===== config.mk =====
export PLATFORM = ihp-sg13g2
export DESIGN_NAME = game_state_controller
export DESIGN_NICKNAME = d
export VERILOG_FILES = /design/src/rtl/game_state_controller.sv
export SDC_FILE = /design/constraint.sdc
export NUM_CORES = 1
export LEC_CHECK = 0
export BUFFER_PORTS_ARGS = -buffer_cell sg13g2_buf_4
export CORE_MARGIN = 20
export CORE_UTILIZATION = 30
export CTS_BUF_LIST = sg13g2_buf_16
export DETAILED_ROUTE_END_ITERATION = 8
export PLACE_DENSITY_LB_ADDON = 0.2
export SETUP_SLACK_MARGIN = 0.3
export SYNTH_ARGS = -nofsm -noshare
export SYNTH_HDL_FRONTEND = slang
export SYNTH_SLANG_ARGS = --single-unit

===== constraint.sdc =====
create_clock -name clk -period 1.6 [get_ports clk]
set_input_delay 0.32 -clock clk [delete_from_list [all_inputs] [get_ports clk]]
set_output_delay 0.32 -clock clk [all_outputs]
set_load 0.02 [all_outputs]

===== src/rtl/game_state_controller.sv =====
// game_state_controller: round sequencer for the maze game.
// Tracks lives and remaining pellets, sequences the round phases and drives
// the sprite spawn-reset pulse and the motion freeze level.
// All outputs are registered; state transitions land on the edge after the
// inputs are sampled. The current phase is visible on the state output.
module game_state_controller #(
  parameter int          LIVES        = 3,
  parameter int          READY_CYCLES = 50000000,
  parameter int          DEATH_CYCLES = 25000000,
  parameter logic [11:0] TOTAL_FOOD   = 12'd1000,
  parameter int          TIMER_W      = 27
) (
  input  logic        clk,
  input  logic        rst,
  input  logic        start_btn,
  input  logic        pacman_is_dead,
  input  logic        food_eaten,
  output logic        game_rst,
  output logic        freeze,
  output logic [1:0]  lives,
  output logic [11:0] pellets_left,
  output logic        game_over,
  output logic        level_clear,
  output logic [2:0]  state
);

  typedef enum logic [2:0] {
    S_IDLE        = 3'd0,
    S_READY       = 3'd1,
    S_PLAY        = 3'd2,
    S_DYING       = 3'd3,
    S_GAME_OVER   = 3'd4,
    S_LEVEL_CLEAR = 3'd5
  } state_t;

  localparam logic [1:0]         LIVES_LOAD = 2'(LIVES);
  localparam logic [TIMER_W-1:0] READY_LOAD = TIMER_W'(READY_CYCLES - 1);
  localparam logic [TIMER_W-1:0] DEATH_LOAD = TIMER_W'(DEATH_CYCLES - 1);

  state_t             state_q;
  logic [TIMER_W-1:0] timer;
  logic               start_q;
  logic               start_press;

  // A held button yields a single press: rising edge against last sample.
  assign start_press = start_btn & ~start_q;
  assign state       = state_q;

  // Phase sequencer; every output is set alongside the transition that
  // changes it so the outputs line up with the new state.
  always_ff @(posedge clk) begin
    if (rst) begin
      state_q      <= S_IDLE;
      lives        <= LIVES_LOAD;
      pellets_left <= TOTAL_FOOD;
      timer        <= '0;
      start_q      <= 1'b0;
      freeze       <= 1'b1;
      game_rst     <= 1'b0;
      game_over    <= 1'b0;
      level_clear  <= 1'b0;
    end else begin
      start_q  <= start_btn;
      game_rst <= 1'b0;
      case (state_q)
        S_IDLE: begin
          if (start_press) begin
            state_q      <= S_READY;
            lives        <= LIVES_LOAD;
            pellets_left <= TOTAL_FOOD;
            timer        <= READY_LOAD;
            game_rst     <= 1'b1;
            freeze       <= 1'b1;
          end
        end
        S_READY: begin
          // Collisions, pellets and the start button are all ignored here.
          if (timer == '0) begin
            state_q <= S_PLAY;
            freeze  <= 1'b0;
          end else begin
            timer <= timer - 1'b1;
          end
        end
        S_PLAY: begin
          if (pacman_is_dead) begin
            // Death wins over a pellet eaten in the same cycle.
            state_q <= S_DYING;
            lives   <= lives - 2'd1;
            timer   <= DEATH_LOAD;
            freeze  <= 1'b1;
          end else if (food_eaten && pellets_left == 12'd1) begin
            pellets_left <= 12'd0;
            state_q      <= S_LEVEL_CLEAR;
            level_clear  <= 1'b1;
            freeze       <= 1'b1;
          end else if (food_eaten && pellets_left != 12'd0) begin
            pellets_left <= pellets_left - 12'd1;
          end
        end
        S_DYING: begin
          // A collision level still held here costs no further lives.
          if (timer == '0) begin
            if (lives == 2'd0) begin
              state_q   <= S_GAME_OVER;
              game_over <= 1'b1;
            end else begin
              state_q  <= S_READY;
              timer    <= READY_LOAD;
              game_rst <= 1'b1;
            end
          end else begin
            timer <= timer - 1'b1;
          end
        end
        S_GAME_OVER: begin
          if (start_press) begin
            state_q      <= S_READY;
            lives        <= LIVES_LOAD;
            pellets_left <= TOTAL_FOOD;
            timer        <= READY_LOAD;
            game_rst     <= 1'b1;
            game_over    <= 1'b0;
          end
        end
        S_LEVEL_CLEAR: begin
          // New level: pellets refill, lives carry over.
          if (start_press) begin
            state_q      <= S_READY;
            pellets_left <= TOTAL_FOOD;
            timer        <= READY_LOAD;
            game_rst     <= 1'b1;
            level_clear  <= 1'b0;
          end
        end
        default: begin
          state_q     <= S_IDLE;
          freeze      <= 1'b1;
          game_over   <= 1'b0;
          level_clear <= 1'b0;
        end
      endcase
    end
  end

endmodule

==> results.yml <==
floorplanning:
  coreArea_um2: 17100
  ioPinCount: 26
  n_tap_cell: 0
  chipWidth_um: 173
  initial_utilization: 0.312
  fp-row-count: 34
  die_y_um: 173
  die_area_um2: 30000
run:
  max-cap-violations: 0
finish:
  final_util: 0.426
  final_cell_mix: "buf_1 (57), o21ai_1 (49), tiehi (49), nor2_1 (44), dfrbpq_1 (38)"
  final_common_cell: "buf_1"
  fin_nets: 517
  syn_to_final_growth_pct: 36.6
  num_antenna_cells: 0
  layout-drive-gt1-share: 0.197
power:
  power.total_mw: 5.10
  p_comb_frac: 0.332
  peakVddDrop_uv: 5750
  pwr-share-seq: 0.427
  p_int_mw: 3.60
  p_leak_nw: 649
  cellPowerDensity_nw_per_um2: 700
  sw_frac_of_total: 0.294
  p_sw_mw: 1.50
  clock_power_share: 0.240
synthesis:
  yosys_warnings: 1
  synth.yosys.seq_area_share: 0.451
  yosysTopAreaCell: "dfrbpq_1"
  netlist.area_leader.share: 0.451
  synth.area.top_cells: "dfrbpq_1 (45%), o21ai_1 (8.3%), a21oi_1 (6.1%), nor2_1 (6.1%), a221oi_1 (3.5%)"
  synth_area_um2: 5330
  synth_cell_type_count: 27
  ys_seq_elements: 49
  syn_inst: 372
  avgSynthCellArea_um2: 14.3
critical_path:
  worstPathRequired_ns: 1.61
  worst-endpoint-arrival_ns: 1.37
  worst_setup_path_end_kind: "flop"
  critPathCapture: "timer[23]$_SDFFE_PP0P_"
  start_kind: "flop"
  cp-startpoint: "timer[9]$_SDFFE_PP0P_"
  critPathMaxFanout: 6
  r2r_slack_ns: 0.25
  worst-r2r-cell-count: 7
  r2r-end: "timer[23]$_SDFFE_PP0P_"
  r2r_start: "timer[9]$_SDFFE_PP0P_"
  path_class: "flop to flop"
grt:
  antenna_found_initial: 0
  grt.overflow.total: 0
  track_usage: 0.0510
  grt_pass1_vias: 2943
  grt_max_degree: 9
  grt_pass1_wl_um: 18100
drt:
  routed_wl_um: 11100
  wire_per_inst_um: 21.5
  vias: 2959
  dr.pass1.iters: 4
  vias_per_cell: 5.72
  drc: 0
  drtIter0Drc: 119
  final_antenna_net_count: 0
sta:
  min_period_ns: 1.35
  fin_skew_ns: 0.00280
  slew_violations: 0
  rsz0062_at_grt: "yes"
  setup_viol: 0
  drv_fanout: 0
  holdWs_ns: 0.276
  fin_setup_tns_ns: 0
  worstMarginPinSlew_ns: 0.215
  hold_viol: 0
  fmax_mhz: 739
  finalCritPeriodShare: 0.846
  slew_headroom: 0.914
cts:
  cts_sinks: 49
  cts-root-buf: "buf_16"
  h-tree-depth: 3
  path_clk_slew_ns: 0.02
  clock_latency_ns: 0.16
  cts_tree: "built"
  clockBufferDepth: 2
  cts_made_buffers: 9
  hold_buffers: 0
placement:
  port_buffers: 25
  gp_congestion: 0.494
  hpwl_um: 8180
status:
  status: "finished, final reports clean"
hold_path:
  hp-class: "flop to flop"
cell families after synthesis:
group | after synthesis | synth area share
AO/OA/AOI/OAI | 116 | 0.221
AND/OR/NAND/NOR | 162 | 0.274
other | 1 | 0.00136
buffers and inverters | 44 | 0.0535
flip-flops | 49 | 0.451
timing repair:
| action | CTS | global route |
|---|---|---|
| pin swaps | 22 | 12 |
| setup buffers | 15 | 18 |
| resized for setup | 34 | 36 |
| setup endpoints to repair | 39 | 44 |
critical path: stages, from the launching register on:
cell and delay, ns:
dfrbpq_1 0.19, nor4_2 0.16, and4_2 0.26, and3_2 0.17
a21oi_2 0.09, buf_8 0.11, buf_2 0.08, a221oi_1 0.15
per-stage QoR:
step                      setup slack (ns)  cell area (um2)  std cells
after floorplan                      0.225             5700        420
after global placement              0.0868             6220        468
after detailed placement            0.0842             6220        468
after CTS                            0.249             6960        499
after global routing                 0.167             7280        517
final                                0.247             7280        517
flip-flops by register name, indices dropped and copies added, names as in the netlist:
register      count
start_q           1
pellets_left     12
timer            27
level_clear       1
lives             2
game_over         1
state             3
game_rst          1
freeze            1
worst min path at each step:
stage	end	slack, ns	depth (start not counted)	start
after global routing	game_rst$_SDFF_PP0_	0.30	2	rst
after detailed placement	timer[26]$_SDFFE_PP0P_	0.27	2	timer[26]$_SDFFE_PP0P_
final	timer[26]$_SDFFE_PP0P_	0.28	2	timer[26]$_SDFFE_PP0P_
after CTS	timer[26]$_SDFFE_PP0P_	0.27	2	timer[26]$_SDFFE_PP0P_
after global placement	timer[26]$_SDFFE_PP0P_	0.26	2	timer[26]$_SDFFE_PP0P_
after floorplan	timer[26]$_SDFFE_PP0P_	0.25	2	timer[26]$_SDFFE_PP0P_
synth_stat cells, drive strengths merged:
master / instances
a21o: 11
a21oi: 36
a221oi: 13
a22oi: 7
and2: 7
and3: 3
and4: 2
buf: 21
dfrbpq: 49
inv: 23
nand2: 24
nand2b: 13
nand3: 10
nand3b: 3
nand4: 4
nor2: 45
nor2b: 7
nor3: 21
nor4: 11
o21ai: 49
or2: 9
or3: 1
or4: 2
tiehi: 1
layout make-up:
class	count	area (um2)
clock buffer	9	408
sequential	49	2420
multi-input combinational	278	2810
inverter	23	125
fill	1085	9810
timing repair buffer	102	1110
clock inverter	7	38.1
tie	49	356
power groups by stage:
| stage | combinational [mW] | sequential (mW) | clock [mW] |
|---|---|---|---|
| after floorplan | 0.886 | 2.16 | 0 |
| after global placement | 1.27 | 2.17 | 0 |
| after detailed placement | 1.29 | 2.17 | 0 |
| after CTS | 1.49 | 2.16 | 1.26 |
| after global routing | 1.86 | 2.21 | 1.31 |
| final | 1.69 | 2.18 | 1.22 |
routing by layer:
| metal | vias to the layer above | share of wire | wire length (um) | GRT usage |
|---|---|---|---|---|
| Metal2 | 1340 | 0.54 | 6020 | 0.125 |
| Metal5 | - | 0 | 0 | 0 |
| Metal1 | 1596 | - | - | - |
| Metal4 | 0 | 0.0067 | 75 | 0 |
| Metal3 | 23 | 0.45 | 5010 | 0.0835 |
(Power assumes the default switching activity.)
